File: src/rtl/pipeline_ex_mdu.sv
// Execute stage with single-cycle ALU ops and optional iterative multiply/divide.
// Define EX_MDU_EN to build the MULU/DIVU unit; without it those codes report illegal.
module pipeline_ex_mdu #(
    parameter int WIDTH = 32
) (
    input  logic             clk,
    input  logic             reset,
    input  logic             in_valid,
    output logic             in_ready,
    input  logic [3:0]       op,
    input  logic [WIDTH-1:0] srca,
    input  logic [WIDTH-1:0] srcb,
    input  logic             flush,
    output logic             out_valid,
    input  logic             out_ready,
    output logic [WIDTH-1:0] result,
    output logic [WIDTH-1:0] result_hi,
    output logic             zero,
    output logic             ovf,
    output logic             illegal
);

    localparam logic [3:0] OP_AND  = 4'b0000;
    localparam logic [3:0] OP_OR   = 4'b0001;
    localparam logic [3:0] OP_ADD  = 4'b0010;
    localparam logic [3:0] OP_LUI  = 4'b0011;
    localparam logic [3:0] OP_SUB  = 4'b0110;
    localparam logic [3:0] OP_SLT  = 4'b0111;

    logic             accept;
    logic             mdu_op;
    logic [WIDTH-1:0] sum;
    logic [WIDTH-1:0] diff;
    logic [WIDTH-1:0] alu_result;
    logic             alu_ovf;
    logic             alu_illegal;

    logic             out_valid_next;
    logic [WIDTH-1:0] result_next;
    logic [WIDTH-1:0] result_hi_next;
    logic             zero_next;
    logic             ovf_next;
    logic             illegal_next;

    assign sum  = srca + srcb;
    assign diff = srca - srcb;

    always_comb begin
        alu_result  = '0;
        alu_ovf     = 1'b0;
        alu_illegal = 1'b0;
        case (op)
            OP_AND: alu_result = srca & srcb;
            OP_OR:  alu_result = srca | srcb;
            OP_ADD: begin
                alu_result = sum;
                alu_ovf    = (srca[WIDTH-1] == srcb[WIDTH-1]) && (sum[WIDTH-1] != srca[WIDTH-1]);
            end
            OP_SUB: begin
                alu_result = diff;
                alu_ovf    = (srca[WIDTH-1] != srcb[WIDTH-1]) && (diff[WIDTH-1] != srca[WIDTH-1]);
            end
            OP_SLT: alu_result = {{(WIDTH-1){1'b0}}, ($signed(srca) < $signed(srcb))};
            OP_LUI: alu_result = srcb << 16;
            default: alu_illegal = 1'b1;
        endcase
    end

`ifdef EX_MDU_EN
    localparam int CW = $clog2(WIDTH) + 1;

    typedef enum logic {IDLE, BUSY} state_t;

    state_t             state_reg, state_next;
    logic [CW-1:0]      count_reg;
    logic [2*WIDTH-1:0] work_reg, work_next;
    logic [WIDTH-1:0]   opnd_reg;
    logic               is_div_reg;
    logic               mdu_done;
    logic [WIDTH-1:0]   work_hi, work_lo;
    logic [WIDTH:0]     mul_sum;
    logic [WIDTH:0]     div_trial;

    assign mdu_op   = (op == 4'b1000) || (op == 4'b1001);
    assign mdu_done = (state_reg == BUSY) && (count_reg == CW'(1));
    assign in_ready = reset && (state_reg == IDLE) && (!out_valid || out_ready) && !flush;

    // work_reg holds {partial product, multiplier} or {remainder, dividend/quotient}
    assign work_hi   = work_reg[2*WIDTH-1:WIDTH];
    assign work_lo   = work_reg[WIDTH-1:0];
    assign mul_sum   = {1'b0, work_hi} + {1'b0, (work_lo[0] ? opnd_reg : {WIDTH{1'b0}})};
    assign div_trial = {work_hi, work_lo[WIDTH-1]} - {1'b0, opnd_reg};

    always_comb begin
        work_next = {mul_sum, work_lo[WIDTH-1:1]};
        if (is_div_reg) begin
            if (!div_trial[WIDTH])
                work_next = {div_trial[WIDTH-1:0], work_lo[WIDTH-2:0], 1'b1};
            else
                work_next = work_reg << 1;
        end
    end

    always_ff @(posedge clk or negedge reset) begin
        if (!reset)
            state_reg <= IDLE;
        else
            state_reg <= state_next;
    end

    always_comb begin
        state_next = state_reg;
        if (flush) begin
            state_next = IDLE;
        end else begin
            case (state_reg)
                IDLE:    if (accept && mdu_op) state_next = BUSY;
                BUSY:    if (count_reg == CW'(1)) state_next = IDLE;
                default: state_next = IDLE;
            endcase
        end
    end

    always_ff @(posedge clk or negedge reset) begin
        if (!reset) begin
            count_reg  <= '0;
            work_reg   <= '0;
            opnd_reg   <= '0;
            is_div_reg <= 1'b0;
        end else if (flush) begin
            count_reg <= '0;
        end else if (accept && mdu_op) begin
            count_reg  <= CW'(WIDTH);
            is_div_reg <= op[0];
            work_reg   <= {{WIDTH{1'b0}}, (op[0] ? srca : srcb)};
            opnd_reg   <= op[0] ? srcb : srca;
        end else if (state_reg == BUSY) begin
            work_reg  <= work_next;
            count_reg <= count_reg - CW'(1);
        end
    end
`else
    assign mdu_op   = 1'b0;
    assign in_ready = reset && (!out_valid || out_ready) && !flush;
`endif

    assign accept = in_valid && in_ready;

    // flush beats accept and completion; an accepted MDU op frees the output slot
    always_comb begin
        out_valid_next = out_valid;
        result_next    = result;
        result_hi_next = result_hi;
        zero_next      = zero;
        ovf_next       = ovf;
        illegal_next   = illegal;
        if (flush) begin
            out_valid_next = 1'b0;
        end else if (accept && !mdu_op) begin
            out_valid_next = 1'b1;
            result_next    = alu_result;
            result_hi_next = '0;
            zero_next      = (alu_result == '0);
            ovf_next       = alu_ovf;
            illegal_next   = alu_illegal;
        end else if (accept) begin
            out_valid_next = 1'b0;
`ifdef EX_MDU_EN
        end else if (mdu_done) begin
            out_valid_next = 1'b1;
            result_next    = work_next[WIDTH-1:0];
            result_hi_next = work_next[2*WIDTH-1:WIDTH];
            zero_next      = (work_next[WIDTH-1:0] == '0);
            ovf_next       = 1'b0;
            illegal_next   = 1'b0;
`endif
        end else if (out_valid && out_ready) begin
            out_valid_next = 1'b0;
        end
    end

    always_ff @(posedge clk or negedge reset) begin
        if (!reset) begin
            out_valid <= 1'b0;
            result    <= '0;
            result_hi <= '0;
            zero      <= 1'b1;
            ovf       <= 1'b0;
            illegal   <= 1'b0;
        end else begin
            out_valid <= out_valid_next;
            result    <= result_next;
            result_hi <= result_hi_next;
            zero      <= zero_next;
            ovf       <= ovf_next;
            illegal   <= illegal_next;
        end
    end

endmodule

File: config.mk
export PLATFORM = asap7
export DESIGN_NAME = pipeline_ex_mdu
export DESIGN_NICKNAME = d
export VERILOG_FILES = /design/src/rtl/pipeline_ex_mdu.sv
export SDC_FILE = /design/constraint.sdc
export NUM_CORES = 1
export LEC_CHECK = 0
export BUFFER_PORTS_ARGS = -buffer_cell BUFx2_ASAP7_75t_R
export CAP_MARGIN = 20
export CORE_UTILIZATION = 41
export CORNER = BC
export CTS_CLUSTER_DIAMETER = 25
export DETAILED_ROUTE_END_ITERATION = 10
export PLACE_DENSITY = 0.66
export REMOVE_ABC_BUFFERS = 1
export SETUP_SLACK_MARGIN = 20.0
export SLEW_MARGIN = 30
export SYNTH_ARGS = -nofsm -noshare
export SYNTH_HDL_FRONTEND = slang
export SYNTH_SLANG_ARGS = --single-unit
export TNS_END_PERCENT = 10
File: constraint.sdc
# times in ps, capacitances in fF
create_clock -name clk -period 563 [get_ports clk]
set_clock_uncertainty 20 [all_clocks]
set_input_delay 84.45 -clock clk [delete_from_list [all_inputs] [get_ports clk]]
set_output_delay 84.45 -clock clk [all_outputs]
set_load 10 [all_outputs]
File: asap7_excerpts/config.mk
# Some lines of asap7/config.mk
# A value set with ?= is a default, which the design's own settings replace.
export DONT_USE_CELLS          = *x1p*_ASAP7* *xp*_ASAP7*
export DONT_USE_CELLS          += SDF* ICG*
export IO_PLACER_H             ?= M4
export IO_PLACER_V             ?= M5
export MIN_ROUTING_LAYER       ?= M2
export MIN_CLK_ROUTING_LAYER   ?= M4
export MAX_ROUTING_LAYER       ?= M7
File: asap7_excerpts/tech.lef
# Some lines of asap7/lef/asap7_tech_1x_201209.lef
LAYER M1
  TYPE ROUTING ;
  DIRECTION VERTICAL ;
  PITCH 0.036 ;
  WIDTH 0.018 ;
END M1
LAYER M2
  TYPE ROUTING ;
  DIRECTION HORIZONTAL ;
  WIDTH 0.018 ;
  PITCH 0.045 0.036 ;
END M2
LAYER M3
  TYPE ROUTING ;
  DIRECTION VERTICAL ;
  PITCH 0.036 ;
  WIDTH 0.018 ;
END M3
LAYER M4
  TYPE ROUTING ;
  DIRECTION HORIZONTAL ;
  PITCH 0.048 ;
  WIDTH 0.024 ;
END M4
LAYER M5
  TYPE ROUTING ;
  DIRECTION VERTICAL ;
  PITCH 0.048 ;
  WIDTH 0.024 ;
END M5
LAYER M6
  TYPE ROUTING ;
  DIRECTION HORIZONTAL ;
  PITCH 0.064 ;
  WIDTH 0.032 ;
END M6
LAYER M7
  TYPE ROUTING ;
  DIRECTION VERTICAL ;
  PITCH 0.064 ;
  WIDTH 0.032 ;
  TYPE ROUTING ;
  DIRECTION VERTICAL ;
END M7
# Some lines of asap7/lef/asap7sc7p5t_28_R_1x_220121a.lef
SITE asap7sc7p5t
  CLASS CORE ;
  SIZE 0.054 BY 0.270 ;
END asap7sc7p5t
File: asap7_excerpts/setRC.tcl
# Some lines of asap7/setRC.tcl
# kohm/um and fF/um, for estimates until the routed wires are extracted.
set_layer_rc -layer M2 -resistance 4.62311E-02 -capacitance 1.84542E-01
set_layer_rc -layer M3 -resistance 3.63251E-02 -capacitance 1.53955E-01
set_layer_rc -layer M4 -resistance 2.03083E-02 -capacitance 1.89434E-01
set_layer_rc -layer M5 -resistance 1.93005E-02 -capacitance 1.71593E-01
set_layer_rc -layer M6 -resistance 1.18619E-02 -capacitance 1.76146E-01
set_layer_rc -layer M7 -resistance 1.25311E-02 -capacitance 1.47030E-01
set_wire_rc -signal -resistance 3.23151E-02 -capacitance 1.73323E-01
set_wire_rc -clock -resistance 5.13971E-02 -capacitance 1.44549E-01
File: asap7_excerpts/cells.lib
/* Excerpt of the cell library that the flow read, with its values unchanged. Cells: for some kinds
   of gate, the type with the most total area after synthesis of run 1. Some cells of the worst
   setup path after synthesis of run 1 are included. Some of that path's arcs have their delay
   table, in full. Of an arc's conditions, only those that set its delay on the path are kept. The
   other tables are samples, cut to their first index points. Units and nominal conditions, the same
   in each file, are given once. Everything else is left out. */
/* asap7/lib/NLDM/asap7sc7p5t_AO_RVT_FF_nldm_211120.lib.gz */
library (asap7sc7p5t_AO_RVT_FF_nldm_211120) {
  delay_model : table_lookup;
  capacitive_load_unit (1,ff);
  leakage_power_unit : "1pW";
  time_unit : "1ps";
  voltage_unit : "1V";
  nom_temperature : 0;
  nom_voltage : 0.77;
  operating_conditions (PVT_0P77V_0C) {
    process : 1;
    temperature : 0;
    voltage : 0.77;
  }
  lu_table_template (delay_template_7x7_x1) {
    variable_1 : input_net_transition;
    variable_2 : total_output_net_capacitance;
  }
  cell (AO21x1_ASAP7_75t_R) {
    area : 0.08748;
    leakage_power () {
      value : 82.0151;
    }
    pin (Y) {
      direction : output;
      function : "(A1 * A2) + (B)";
    }
    pin (A1) {
      direction : input;
      capacitance : 0.620008;
      rise_capacitance : 0.620008;
      fall_capacitance : 0.611597;
    }
    pin (A2) {
      direction : input;
      capacitance : 0.634173;
      rise_capacitance : 0.634173;
      fall_capacitance : 0.634001;
    }
    pin (B) {
      direction : input;
      capacitance : 0.634463;
      rise_capacitance : 0.626818;
      fall_capacitance : 0.634463;
    }
  }
  cell (AO32x2_ASAP7_75t_R) {
    area : 0.13122;
    pin (Y) {
      direction : output;
      function : "(A1 * A2 * A3) + (B1 * B2)";
      timing () {
        related_pin : "A2";
        timing_sense : positive_unate;
        timing_type : combinational;
        when : "(A1 * A3 * !B1 * !B2)";
        cell_rise (delay_template_7x7_x1) {
          index_1 ("5, 10, 20, 40, 80, 160, 320");
          index_2 ("1.44, 2.88, 5.76, 11.52, 23.04, 46.08, 92.16");
          values ( \
            "20.7627, 23.6423, 28.4363, 36.784, 52.3563, 82.8318, 143.535", \
            "21.8246, 24.7053, 29.487, 37.8457, 53.4229, 83.8987, 144.605", \
            "23.8948, 26.7668, 31.5398, 39.8849, 55.4559, 85.9293, 146.634", \
            "27.346, 30.2687, 35.0813, 43.4711, 59.0837, 89.5711, 150.278", \
            "32.5737, 35.589, 40.4509, 48.8878, 64.5613, 95.1719, 155.896", \
            "39.0749, 42.2107, 47.2213, 55.7359, 71.4177, 102.013, 162.926", \
            "46.7599, 50.25, 55.5433, 64.2401, 80.0194, 110.593, 171.401" \
          );
        }
      }
    }
    pin (A1) {
      direction : input;
      capacitance : 0.561922;
      rise_capacitance : 0.557314;
      fall_capacitance : 0.561922;
    }
    pin (A2) {
      direction : input;
      capacitance : 0.469544;
      rise_capacitance : 0.469544;
      fall_capacitance : 0.466521;
    }
    pin (A3) {
      direction : input;
      capacitance : 0.517215;
      rise_capacitance : 0.517215;
      fall_capacitance : 0.513595;
    }
    pin (B1) {
      direction : input;
      capacitance : 0.487359;
      rise_capacitance : 0.487359;
      fall_capacitance : 0.487201;
    }
    pin (B2) {
      direction : input;
      capacitance : 0.443631;
      rise_capacitance : 0.443631;
      fall_capacitance : 0.438858;
    }
  }
}
/* asap7/lib/NLDM/asap7sc7p5t_INVBUF_RVT_FF_nldm_220122.lib.gz */
library (asap7sc7p5t_INVBUF_RVT_FF_nldm_211120) {
  lu_table_template (delay_template_7x7_x1) {
    variable_1 : input_net_transition;
    variable_2 : total_output_net_capacitance;
  }
  cell (BUFx3_ASAP7_75t_R) {
    area : 0.08748;
    pin (Y) {
      direction : output;
      function : "A";
      timing () {
        related_pin : "A";
        timing_sense : positive_unate;
        timing_type : combinational;
        cell_fall (delay_template_7x7_x1) {
          index_1 ("5, 10, 20, 40, 80, 160, 320");
          index_2 ("1.44, 2.88, 5.76, 11.52, 23.04, 46.08, 92.16");
          values ( \
            "12.1753, 13.7857, 16.5021, 21.2998, 30.376, 48.2728, 83.9723", \
            "13.7892, 15.4008, 18.1104, 22.91, 31.9999, 49.9048, 85.5989", \
            "16.8735, 18.4813, 21.196, 26.0084, 35.091, 52.977, 88.6855", \
            "21.4569, 23.1935, 26.0286, 30.9357, 40.0614, 57.9568, 93.6266", \
            "27.9178, 29.7985, 32.795, 37.8172, 47.0131, 64.9496, 100.498", \
            "36.7644, 38.8452, 42.1467, 47.4446, 56.6964, 74.5096, 110.114", \
            "49.6091, 51.953, 55.6697, 61.3955, 71.0156, 88.8578, 124.479" \
          );
        }
      }
    }
    pin (A) {
      direction : input;
      capacitance : 0.693513;
      rise_capacitance : 0.693366;
      fall_capacitance : 0.693513;
    }
  }
}
/* asap7/lib/NLDM/asap7sc7p5t_SIMPLE_RVT_FF_nldm_211120.lib.gz */
library (asap7sc7p5t_SIMPLE_RVT_FF_nldm_250407) {
  lu_table_template (delay_template_7x7) {
    variable_1 : input_net_transition;
    variable_2 : total_output_net_capacitance;
  }
  power_lut_template (power_template_7x7) {
    variable_1 : input_transition_time;
    variable_2 : total_output_net_capacitance;
  }
  cell (MAJx2_ASAP7_75t_R) {
    area : 0.13122;
    cell_leakage_power : 132.383;
    leakage_power () {
      value : 132.383;
    }
    pin (Y) {
      direction : output;
      function : "(A * B) + (A * C) + (B * C)";
      timing () {
        related_pin : "C";
        timing_sense : positive_unate;
        timing_type : combinational;
        when : "(!A * B)";
        cell_fall (delay_template_7x7) {
          index_1 ("5, 10, 20, 40, 80, 160, 320");
          index_2 ("1.44, 2.88, 5.76, 11.52, 23.04, 46.08, 92.16");
          values ( \
            "19.4787, 22.0238, 26.22, 33.548, 47.25, 74.1126, 127.639", \
            "20.8327, 23.3755, 27.5774, 34.9111, 48.6112, 75.4806, 129.027", \
            "23.2751, 25.8125, 30.0167, 37.3536, 51.0621, 77.9285, 131.46", \
            "27.2151, 29.8201, 34.1, 41.498, 55.2253, 82.0925, 135.631", \
            "32.8908, 35.6421, 40.0452, 47.5941, 61.4261, 88.3516, 141.877", \
            "41.1653, 44.1324, 48.7748, 56.5461, 70.5465, 97.4658, 151.056", \
            "53.8078, 57.1327, 62.2559, 70.4565, 84.713, 111.675, 165.274" \
          );
        }
      }
      internal_power () {
        related_pin : "C";
        rise_power (power_template_7x7) {
          index_1 ("5, 10, 20");
          index_2 ("1.44, 2.88, 5.76");
          values ( \
            "0.554146, 0.568309, 0.587171", \
            "0.546772, 0.561191, 0.581619", \
            "0.539032, 0.551491, 0.569263" \
          );
        }
      }
    }
    pin (A) {
      direction : input;
      capacitance : 0.660089;
      rise_capacitance : 0.660089;
      fall_capacitance : 0.659783;
    }
    pin (B) {
      direction : input;
      capacitance : 1.2507;
      rise_capacitance : 1.23965;
      fall_capacitance : 1.2507;
    }
    pin (C) {
      direction : input;
      capacitance : 1.07706;
      rise_capacitance : 1.07451;
      fall_capacitance : 1.07706;
    }
  }
  cell (XNOR2x2_ASAP7_75t_R) {
    area : 0.16038;
    cell_leakage_power : 154.365;
    leakage_power () {
      value : 154.365;
    }
    pin (Y) {
      direction : output;
      function : "(A * B) + (!A * !B)";
    }
    pin (A) {
      direction : input;
      capacitance : 1.08224;
      rise_capacitance : 1.07583;
      fall_capacitance : 1.08224;
    }
    pin (B) {
      direction : input;
      capacitance : 1.01434;
      rise_capacitance : 1.01434;
      fall_capacitance : 0.918217;
    }
  }
}
/* asap7/lib/NLDM/asap7sc7p5t_SEQ_RVT_FF_nldm_220123.lib */
library (asap7sc7p5t_SEQ_RVT_FF_nldm_220123) {
  power_lut_template (passive_power_template_7x1) {
    variable_1 : input_transition_time;
  }
  cell (DFFASRHQNx1_ASAP7_75t_R) {
    area : 0.37908;
    leakage_power () {
      value : 190.671;
    }
    pin (QN) {
      direction : output;
      function : "IQN";
    }
    pin (CLK) {
      direction : input;
      capacitance : 0.503152;
      rise_capacitance : 0.503152;
      fall_capacitance : 0.502958;
      internal_power () {
        when : "(!D * !RESETN * !SETN * !QN)";
        rise_power (passive_power_template_7x1) {
          index_1 ("5, 10");
          values ( \
            "0.3345, 0.32966" \
          );
        }
      }
    }
    pin (D) {
      direction : input;
      capacitance : 0.623429;
      rise_capacitance : 0.623429;
      fall_capacitance : 0.620511;
    }
    pin (RESETN) {
      direction : input;
      capacitance : 0.802909;
      rise_capacitance : 0.802909;
      fall_capacitance : 0.800303;
    }
    pin (SETN) {
      direction : input;
      capacitance : 1.16446;
      rise_capacitance : 1.16211;
      fall_capacitance : 1.16446;
    }
    ff (IQN,IQNN) {
      clear : "!SETN";
      clocked_on : "CLK";
      next_state : "!D";
      preset : "!RESETN";
    }
  }
}
# Word level (Yosys, flattened, before mapping)
# Cells that the tools add are included.
classes:
  order_cmp: 1
  n_reduce_logical: 14
  muxes: 6
  n_bitwise: 3
  addsub: 2
  n_eq_ne: 9
op_table:
  columns: ["operator", "count"]
  rows:
  - ["$pmux 32 s6", 1]
  - ["$add 32x32->32", 1]
  - ["$and 32x32->32", 1]
  - ["$logic_not 32->1", 1]
  - ["$lt 32x32->1", 1]
  - ["$or 32x32->32", 1]
  - ["$sub 32x32->32", 1]
  - ["$eq 4x2->1 const B", 2]
  - ["$eq 4x3->1 const B", 2]
  - ["$logic_and 1x1->1", 6]
  - ["$reduce_or 6->1", 1]
  - ["$eq 4x1->1 const B", 1]
  - ["$logic_not 4->1", 1]
  - ["$mux 1", 4]
  - ["$ne 1x1->1", 3]
  - ["$reduce_bool 3->1", 1]
  - ["$logic_not 1->1", 2]
  - ["$pmux 1 s2", 1]
  - ["$reduce_and 2->1", 1]
  - ["$eq 1x1->1", 1]
  - ["$logic_or 1x1->1", 1]
  - ["$not 1->1", 1]
word_totals:
  regBits: 36
  output_inout_bits: 69
  inputBits: 73
  word_cells: 40

# Logic depth before layout (Yosys ltp)
# Gate-level depths: netlist of run 1.
logic_depth:
  ltp_word: 7
  depth_mapped: 16
  ltp_nobuf: 15

# Least setup slack after synthesis of run 1
# OpenSTA, ideal clock, no wires.
synth_path:
  kind: "input port to flip-flop"
  from: "input port srcb[0]"
  to: "register zero"
  stages: 16
  arrival_ps: 419.1
  path_buffers: 1
  setup_time_ps: 14.9
  path_slack_ps: 108.9
  cell_sequence: "BUFx3 -> AND2x2 -> FAx1 -> INVx1 -> MAJx2 -> MAJx2 -> AO21x2 -> AO221x1 -> XNOR2x1 -> AOI221x1 -> OA211x2 -> AND5x1 -> AND5x1 -> AND5x1 -> AND4x1 -> AO32x2"
synth_between:
  elab_chain_len: 3
  elab_cells_between_ends: 7
  cone_classes: "2 x add/sub; 1 x order compare; 1 x mux; 2 x bitwise; 1 x reduce/logical"
synth_rtl:
  columns: ["element", "line", "rtl"]
  rows:
  - ["start, declared", "12", "input logic [WIDTH-1:0] srcb,"]
  - ["$sub 32x32->32 (tied with other cells)", "46", "assign diff = srca - srcb;"]
  - ["$pmux 32 s6 *", "52", "case (op)"]
  - ["$logic_not 32->1 *", "163", "zero_next = (alu_result == '0);"]
  - ["end signal, assigned", "194", "zero <= zero_next;"]
  - ["end, declared", "18", "output logic zero,"]
# Mark *: on every way between the ends. The rest lies on a longest branch, timed or not.
# A chain may end at the register's enable or synchronous reset.

# Final worst setup path of run 1
layout_path:
  from: "input port srca[0]"
  to: "register zero"
layout_between:
  elab_chain_len: 3
  elab_cells_between_ends: 7
  cone_classes: "2 x add/sub; 1 x order compare; 1 x mux; 2 x bitwise; 1 x reduce/logical"
layout_rtl:
  columns: ["element", "line", "rtl"]
  rows:
  - ["start, declared", "11", "input logic [WIDTH-1:0] srca,"]
  - ["$sub 32x32->32 (tied with other cells)", "46", null]
  - ["$pmux 32 s6 *", "52", null]
  - ["$logic_not 32->1 *", "163", null]
# Marked as above.

# The excerpt's cells in the synthesized netlist of run 1
synth_cells_by_type:
  columns: ["cell", "count", "total_area_um2"]
  rows:
  - ["DFFASRHQNx1", 36, 13.647]
  - ["MAJx2", 82, 10.760]
  - ["XNOR2x2", 55, 8.821]
  - ["AO21x1", 89, 7.786]
  - ["BUFx3", 8, 0.700]
  - ["AO32x2", 1, 0.131]
  - ["other types (41)", 678, 65.027]
  - ["all cells", 949, 106.871]

# Worst setup path after synthesis of run 1, arc by arc
# OpenSTA, ideal clock, no wires.
synth_path_start:
  kind: "input port to flip-flop"
  port_arrival_ps: 84.4
synth_arcs:
  columns: ["cell", "pins", "edges", "input_slew_ps", "fanout", "output_load_fF", "cell_delay_ps", "t_out_ps"]
  rows:
  - ["BUFx3", "A to Y", "fall to fall", 0.0, 8, 5.38, 14.5, 99.0]
  - ["AND2x2", "A to Y", "fall to fall", 12.1, 1, 1.65, 17.5, 116.5]
  - ["FAx1", "CI to CON", "fall to rise", 7.8, 2, 1.32, 17.5, 134.0]
  - ["INVx1", "A to Y", "rise to fall", 30.8, 1, 1.08, 10.1, 144.1]
  - ["MAJx2", "C to Y", "fall to fall", 12.3, 1, 1.08, 20.8, 164.9]
  - ["MAJx2", "C to Y", "fall to fall", 8.0, 2, 1.55, 20.5, 185.3]
  - ["AO21x2", "A2 to Y", "fall to fall", 9.1, 5, 3.67, 21.4, 206.8]
  - ["AO221x1", "B2 to Y", "fall to fall", 13.5, 3, 3.47, 30.2, 236.9]
  - ["XNOR2x1", "B to Y", "fall to fall", 21.9, 1, 0.98, 18.5, 255.4]
  - ["AOI221x1", "B1 to Y", "fall to rise", 11.9, 2, 1.53, 14.3, 269.7]
  - ["OA211x2", "C to Y", "rise to rise", 21.8, 1, 0.56, 20.8, 290.4]
  - ["AND5x1", "E to Y", "rise to rise", 7.7, 1, 0.52, 29.1, 319.6]
  - ["AND5x1", "C to Y", "rise to rise", 11.3, 1, 0.52, 28.6, 348.2]
  - ["AND5x1", "D to Y", "rise to rise", 11.2, 1, 0.63, 29.7, 377.8]
  - ["AND4x1", "D to Y", "rise to rise", 11.8, 1, 0.47, 21.3, 399.1]
  - ["AO32x2", "A2 to Y", "rise to rise", 9.1, 1, 0.62, 20.0, 419.1]
synth_path_end:
  arrival_ps: 419.1
  required_time_ps: 528.1
  path_slack_ps: 108.9

==> results of run 1 <==
## power groups by stage
stage | sequential (mW) | clock, mW | combinational (mW)
after floorplan | 0.115 | 0 | 0.360
final | 0.114 | 0.0683 | 0.447
after detailed placement | 0.117 | 0 | 0.446
after global placement | 0.116 | 0 | 0.444
after global routing | 0.115 | 0.0719 | 0.462
after CTS | 0.114 | 0.0695 | 0.446
## synthesized netlist by cell type (all sizes together) (25+ instances only)
cell type	instances	area, sq um
AND2	77	6.736
AND3	47	4.112
AO21	90	7.888
AOI21	34	3.966
BUF	91	7.086
DFFASRHQN	36	13.65
INV	102	4.461
MAJ	82	10.76
NAND2	57	4.986
NOR2	33	2.945
OA21	46	4.695
XNOR2	60	9.696
XOR2	25	4.010
## layer usage
metal  vias up  part of all wire  wire (um)
M1        3374                 -          -
M2        4861              0.39       1068
M3         579              0.46       1286
M4          88              0.11        318
M5           0             0.035         97
M6           0                 0          0
M7           -                 0          0
## kinds of logic after synthesis
| logic type | after synthesis | share of synthesized area |
|---|---|---|
| simple gates | 287 | 0.2469 |
| compound gates | 262 | 0.2838 |
| buf+inv | 193 | 0.1080 |
| xor+xnor | 85 | 0.1282 |
| fa+ha+maj | 84 | 0.1045 |
| flops | 36 | 0.1277 |
| other cells | 2 | 0.0008186 |
## flip-flops by register name (all words and copies together), names as in the netlist
signal	flops
result	32
out_valid	1
ovf	1
zero	1
illegal	1
## path summary, 6_finish.rpt
kind,cells past startpoint,startpoint,to
worst min register to register,1,result[26],result[26]
worst min-delay path,1,result[26],result[26]
min in group asynchronous,2,reset,result[2]
worst max-delay path,16,srca[0],zero
max in group asynchronous,2,reset,zero
worst max register to register,10,out_valid,zero
## through the flow
step	setup slack, ps	total power [mW]
2_1_floorplan	123.1	0.4751
4_1_cts	130.1	0.6300
3_3_place_gp	91.34	0.5607
3_5_place_dp	86.72	0.5623
6_report	128.5	0.6292
5_1_grt	122.1	0.6489
## area by class of cell
cell class / count / area, sq um / share of cell area
Multi-Input combinational cell: 718 / 81.59 / 0.7071
Sequential cell: 36 / 13.65 / 0.1183
Timing Repair Buffer: 114 / 8.384 / 0.07266
Inverter: 102 / 4.461 / 0.03867
Tap cell: 118 / 3.441 / 0.02982
Tie cell: 68 / 2.974 / 0.02578
Clock buffer: 7 / 0.8165 / 0.007076
Clock inverter: 1 / 0.07290 / 0.0006318
## critical path: stages
cell and delay [ps]:
BUFx2 16, INVx1 14, AND2x2 19, FAx1 17
MAJx2 26, OA211x2 22, OR3x1 25, OAI21x1 16
OA31x2 32, XNOR2x2 27, AOI221x1 16, AND4x1 25
AND5x1 30, AND5x1 30, AND4x1 22, AO32x2 20
==> flow_summary.yaml, run 1 <==
synthesis:
  yosys_warnings: 1
  synth_area_per_cell_sq_um: 0.1126
  synthArstFlopShare: 1.000
  synth_flop_cell: "DFFASRHQNx1"
  synth.cell_area_sq_um: 106.9
  ys_ff_latch: 36
  synth.yosys.seq_area_share: 0.1277
  postSynthCellCount: 949
  ys_types: 47
critical_path:
  cp.arrival_ps: 442
  crit_type: "in2reg"
  critPathRequiredTime_ps: 571
  reg2reg_slack_ps: 239
  worstPathMaxFanout: 5
  cp-start-kind: "primary input"
  worstSetupEndpointType: "register"
cells_and_area:
  layout.nets: 1120
  utilization: 0.4501
  final_area_sq_um: 115.4
  fin_cells: 1164
  final_common_cell: "BUFx2"
  fillers: 1476
  final_cell_mix: "BUFx2, INVx1, AO21x1"
  diodes: 0
  drive_gt1_frac: 0.4446
  area_growth_pct: 7.968
sta:
  finalCriticalPeriod_ps: 434.5
  final_max_slew_viol_count: 0
  hold_viol_final: 0
  final-setup-viol-count: 0
  tightest_slew_ps: 130.4
  timing.hold.ws_ps: 20.17
  finalCritPeriodShare: 0.7717
  rsz0062_at_grt: "no"
  tns_ps: 0
  slew_headroom: 0.5926
  fmax_ghz: 2.302
drt:
  drtIter0Drc: 181
  vias: 8902
  dr.pass1.iters: 4
  drc_errors: 0
  antenna_left: 0
  wl_per_cell_um: 2.381
  viasPerCell: 7.648
  wirelength_mm: 2.771
floorplan:
  rows: 59
  die_area_sq_um: 329.2
  start_util: 0.4169
  die_width_um: 18.15
  core_area_sq_um: 256.3
  fp.dieH_um: 18.15
  ioPinCount: 142
global_route:
  grt_max_degree: 42
  top_usage_layer: "M2"
  grt_usage: 0.09853
  globalRoutem4Util: 0.02580
  grt-ovfl-total: 0
  grt.m2_usage: 0.2382
  m3_usage: 0.1937
  grt_pass1_vias: 7899
  grt_pass1_wl_mm: 4.133
power:
  p_sw_mw: 0.3019
  power_switching_share: 0.4798
  pwr-share-comb: 0.710
  p_int_mw: 0.3272
  p_clk_frac: 0.109
  powerDensity_nw_per_um2: 5453
  vdd_drop_max_uv: 2985
  p_leak_nw: 75.18
  pwr-share-seq: 0.182
clock_network:
  cts_setup_buffers: 0
  cts_buffers: 5
  cts_max_level: 2
  clk_latency_ps: 40
  root_buffer: "BUFx4"
  postCtsResizedCells: 0
  path_clk_slew_ps: 17
  cts_hold_buf: 0
  cts.sinks: 36
  cts_buffer_depth: 2
  cts_tree: "built"
place:
  portBuffers: 109
  dpl.cell_count: 1156
  dpl_cell_area_sq_um: 114.5
  dp_hpwl_mm: 2.316
  place_congestion: 0.6115
run_status:
  status: "completed"
hold_path:
  hp-class: "reg2reg"
run:
  drv_cap: 0
(Power assumes the default switching activity.)
==> run 2: changes to the inputs <==
Settings changed: PLACE_DENSITY 0.66 to 0.68.
Clock period 563 ps to 390 ps, I/O delays scaled along.
==> flow_summary.yaml, run 2 (synthesized netlist as in run 1, its figures left out) <==
clock_network:
  cts_hold_buf: 0
  root_buffer: "BUFx4"
  cts_max_level: 2
  cts_buffers: 5
  clk_latency_ps: 40
  path_clk_slew_ps: 15
  cts.sinks: 36
  cts_tree: "built"
  cts_buffer_depth: 2
cells_and_area:
  fillers: 1441
  ff_latch_area_sq_um: 13.65
  largest_reg_flops: 32
  multi_input_area_sq_um: 81.74
  drive_gt1_frac: 0.5231
  final_cell_mix: "BUFx3, BUFx2, INVx1"
  diodes: 0
  top_register: "result"
  final_common_cell: "BUFx3"
  layout.nets: 1284
  area_growth_pct: 22.43
global_route:
  grt_pass1_wl_mm: 4.337
  grt_max_degree: 42
  grt_pass1_vias: 8459
  grt-ovfl-total: 0
  grt_usage: 0.1028
critical_path:
  cp-startpoint: "srca[0]"
  crit_type: "in2reg"
  ff2ff_path_depth: 10
  cp-start-kind: "primary input"
  reg2reg_slack_ps: 70
  r2r-start: "out_valid"
  critPathCapture: "zero"
  cp.arrival_ps: 388
  rr_endpoint: "zero"
  critPathRequiredTime_ps: 397
  worstPathMaxFanout: 5
  worstSetupEndpointType: "register"
floorplan:
  ioPinCount: 142
  die_width_um: 18.15
  core_area_sq_um: 256.3
  start_util: 0.4169
  rows: 59
  fp.dieH_um: 18.15
  die_area_sq_um: 329.2
drt:
  dr_wl_m3_mm: 1.338
  dr.pass1.iters: 4
  dr_wl_m4_um: 345
  wl_per_cell_um: 2.158
  drtIter0Drc: 199
  viasPerCell: 7.226
  antenna_left: 0
  drc_errors: 0
  vias: 9596
  wirelength_mm: 2.866
  drt-m2-wl_mm: 1.083
sta:
  tightest_slew_ps: 127.8
  rsz0062_at_grt: "yes"
  tns_ps: 0
  slew_headroom: 0.6007
  final-setup-viol-count: 0
  final_max_slew_viol_count: 0
  finalCritPeriodShare: 0.9768
  hold_viol_final: 0
  fmax_ghz: 2.625
  timing.hold.ws_ps: 16.85
  finalCriticalPeriod_ps: 381.0
power:
  powerDensity_nw_per_um2: 7691
  p_leak_nw: 89.34
  vdd_drop_max_uv: 4239
place:
  portBuffers: 109
  dp_hpwl_mm: 2.473
  place_congestion: 0.6123
hold_path:
  hp-class: "in2reg"
  hold_start: "out_ready"
run:
  drv_cap: 0
run_status:
  status: "completed"
-- run 2: changes by cell type in the layout (fill, tap and decap cells not counted), moves of 2 or more --
cell,previous run,this run
AND2x2,77,75
AND2x4,0,2
BUFx6f,0,10
BUFx2,110,106
BUFx3,5,161
INVx1,102,100
-- run 2: timing repair --
item,4_1_cts,5_1_grt
pin swaps,22,5
resized for setup,12,1
setup buffers,4,2
setup endpoints to repair,1,1
-- run 2: worst max-delay path, stage by stage --
cell and delay [ps]:
BUFx6f 11, AND2x4 14, FAx1 19, INVx1 9, MAJx2 19, MAJx2 20, AO21x2 23, AO221x2 32
AO21x2 24, XNOR2x1 16, AOI221x1 14, AND4x1 23, AND5x1 30, AND5x1 29, AND4x1 21, AO32x2 20
-- run 2: stage by stage --
step	util	worst slack (ps)	instances	total power [mW]	instance area, sq um
3_3_place_gp	0.5026	-45.16	1314	0.8779	128.8
5_1_grt	0.5104	4.083	1328	1.036	130.8
6_report	0.5104	9.029	1328	1.006	130.8
4_1_cts	0.5097	13.51	1326	1.005	130.7
3_5_place_dp	0.5026	-50.55	1314	0.8813	128.8
2_1_floorplan	-	-23.96	924	0.6859	102.7
-- run 2: where the power goes --
group	total, mW	switching (mW)	internal (mW)	leakage [nW]
Clock	0.121	0.0446	0.0764	0.989
Combinational	0.720	0.394	0.326	84.1
Sequential	0.165	0.0113	0.154	4.25
-- run 2: worst min-delay path by stage --
stage | depth (start not counted) | to | slack (ps)
finish | 3 | out_valid | 17
global route | 3 | out_valid | 16
CTS | 3 | out_valid | 16
detailed placement | 1 | result[1] | 20
global placement | 1 | result[1] | 19
floorplan | 0 | zero | 13
-- run 2: layout make-up --
| class | count | share of cell area |
|---|---|---|
| Tie cell | 68 | 0.02273 |
| Clock buffer | 8 | 0.008803 |
| Multi-Input combinational cell | 718 | 0.6247 |
| Tap cell | 118 | 0.02630 |
| Sequential cell | 36 | 0.1043 |
| Inverter | 102 | 0.03443 |
| Timing Repair Buffer | 278 | 0.1787 |
-- run 2: routing by layer --
metal / vias up / global-route usage / part of all wire
M1: 3704 / - / -
M2: 5107 / 0.2539 / 0.38
M3: 693 / 0.2038 / 0.47
M4: 92 / 0.02112 / 0.12
M5: 0 / 0.02159 / 0.034
M6: 0 / 0 / 0
M7: - / 0 / 0
==> run 3: changes to the inputs <==
Settings changed: CORE_ASPECT_RATIO from default to 1.75.
==> flow_summary.yaml, run 3 (synthesized netlist as in run 1, its figures left out) <==
sta:
  fmax_ghz: 2.614
  slew_headroom: 0.5946
  timing.final.ws_setup_ps: 7.419
  tightest_slew_ps: 129.7
  rsz0062_at_grt: "yes"
  finalCriticalPeriod_ps: 382.6
  final_max_slew_viol_count: 0
  timing.hold.ws_ps: 13.95
  finalCritPeriodShare: 0.9810
  final-setup-viol-count: 0
  tns_ps: 0
  hold_viol_final: 0
place:
  portBuffers: 109
  post-place-ws_ps: -50.41
  dpl.cell_count: 1363
  dp_hpwl_mm: 2.585
  place_congestion: 0.6180
global_route:
  grt_pass1_vias: 8807
  grt_usage: 0.1066
  grt_max_degree: 42
  grt-ovfl-total: 0
  grt_pass1_wl_mm: 4.431
clock_network:
  cts_tree: "built"
  root_buffer: "BUFx4"
  path_clk_slew_ps: 16
  cts_max_level: 2
  cts_buffers: 5
  cts_buffer_depth: 2
  cts.sinks: 36
  cts_hold_buf: 0
  clk_latency_ps: 41
hold_path:
  hp-class: "in2async"
critical_path:
  cp.arrival_ps: 390
  crit_chain: "BUFx12f, INVx2, AND2x2, FAx1, MAJx2, OA211x2, OR3x1, OAI21x1, OA31x2, XNOR2x2, AOI221x1, AND4x1, AND5x1, AND5x1, AND4x1, AO32x2"
  crit_type: "in2reg"
  cpPeakStageDelay_ps: 30
  worstPathMaxFanout: 4
  cp_slowest_cell: "AND5x1"
  crit_family: "simple AND/OR/NAND/NOR gates"
  worstSetupEndpointType: "register"
  cp-start-kind: "primary input"
  critPathRequiredTime_ps: 398
  crit_buf_inv: 2
run_status:
  status: "completed"
power:
  powerDensity_nw_per_um2: 7458
  pwr-share-seq: 0.167
  power_switching_share: 0.4588
  p_int_mw: 0.5341
  p_sw_mw: 0.4528
  pwr-share-comb: 0.733
  finalPower_mw: 0.9870
  p_clk_frac: 0.100
  p_leak_nw: 89.44
  vdd_drop_max_uv: 1851
floorplan:
  start_util: 0.4177
  die_width_um: 14.20
  ioPinCount: 142
  rows: 78
  fp.dieH_um: 23.36
  core_area_sq_um: 255.9
  die_area_sq_um: 331.8
cells_and_area:
  fin_cells: 1373
  layout.nets: 1291
  largest_reg_flops: 32
  drive_gt1_frac: 0.5251
  diodes: 0
  final_cell_mix: "BUFx3, BUFx2, INVx1"
  final_common_cell: "BUFx3"
  area_growth_pct: 23.83
  top_register: "result"
run:
  drv_cap: 0
drt:
  wirelength_mm: 2.947
  vias: 9448
  dr_wl_m3_mm: 1.615
  dr.pass1.iters: 5
  drt-m2-wl_um: 922
  wl_per_cell_um: 2.146
  drc_errors: 0
  dr_wl_m4_um: 277
  antenna_left: 0
  viasPerCell: 6.881
  drtIter0Drc: 203
## run 3: cell count changes in the layout (fill, tap and decap cells not counted), sizes merged
cell	before	now
INV	102	103
BUF	286	292
## run 3: routing by layer
metal	part of all wire	up-vias	global-route usage
M7	0	-	0
M2	0.31	5090	0.2065
M5	0.044	2	0.03484
M4	0.094	95	0.01682
M3	0.55	543	0.2520
M6	0.00068	0	0
M1	-	3718	-
## run 3: power by group through the flow
stage	clock network, mW	logic [mW]	registers (mW)
4_1_cts	0.0999	0.722	0.165
5_1_grt	0.103	0.746	0.166
3_3_place_gp	0	0.715	0.168
2_1_floorplan	0	0.519	0.166
6_report	0.0987	0.723	0.165
3_5_place_dp	0	0.718	0.168
## run 3: final cells by class
class,count,area (sq um)
inverters,102,4.476
multi-input cells,718,81.68
tie cells,68,2.974
clock inverters,1,0.07290
flip-flops and latches,36,13.65
repair buffers,285,24.13
well taps,156,4.549
clock buffers,7,0.8165
fillers,1510,123.5
## run 3: path summary, 6_finish.rpt
kind	from	endpoint	slack, ps	cells past startpoint
worst min-delay path	reset	result[5]	14	2
worst min register to register	result[11]	result[11]	20	1
min in group clk	out_ready	out_valid	17	3
worst max register to register	out_valid	zero	68	10
worst max-delay path	srca[0]	zero	7	16
max in group asynchronous	reset	zero	281	2
## run 3: worst reg2reg max path, stage by stage, from the launching register on
cell         delay [ps]
DFFASRHQNx1          43
OA211x2              31
AND2x2               20
OA211x2              23
AND4x1               23
AND3x1               19
AND5x1               31
AND5x1               28
AND5x1               30
AND4x1               21
AO32x2               20
## run 3: per-stage QoR
| step | instance area (sq um) | util |
|---|---|---|
| global route | 132.3 | 0.5172 |
| global placement | 130.9 | 0.5116 |
| CTS | 132.3 | 0.5172 |
| floorplan | 102.7 | - |
| detailed placement | 130.9 | 0.5116 |
| finish | 132.3 | 0.5172 |
## run 3: what timing repair did
| action | 4_1_cts | 5_1_grt |
|---|---|---|
| gates resized for setup | 11 | 0 |
| setup buffers | 2 | 0 |
| pin swaps | 22 | 7 |
| cloned | 0 | 0 |
| setup endpoints to repair | 1 | 2 |
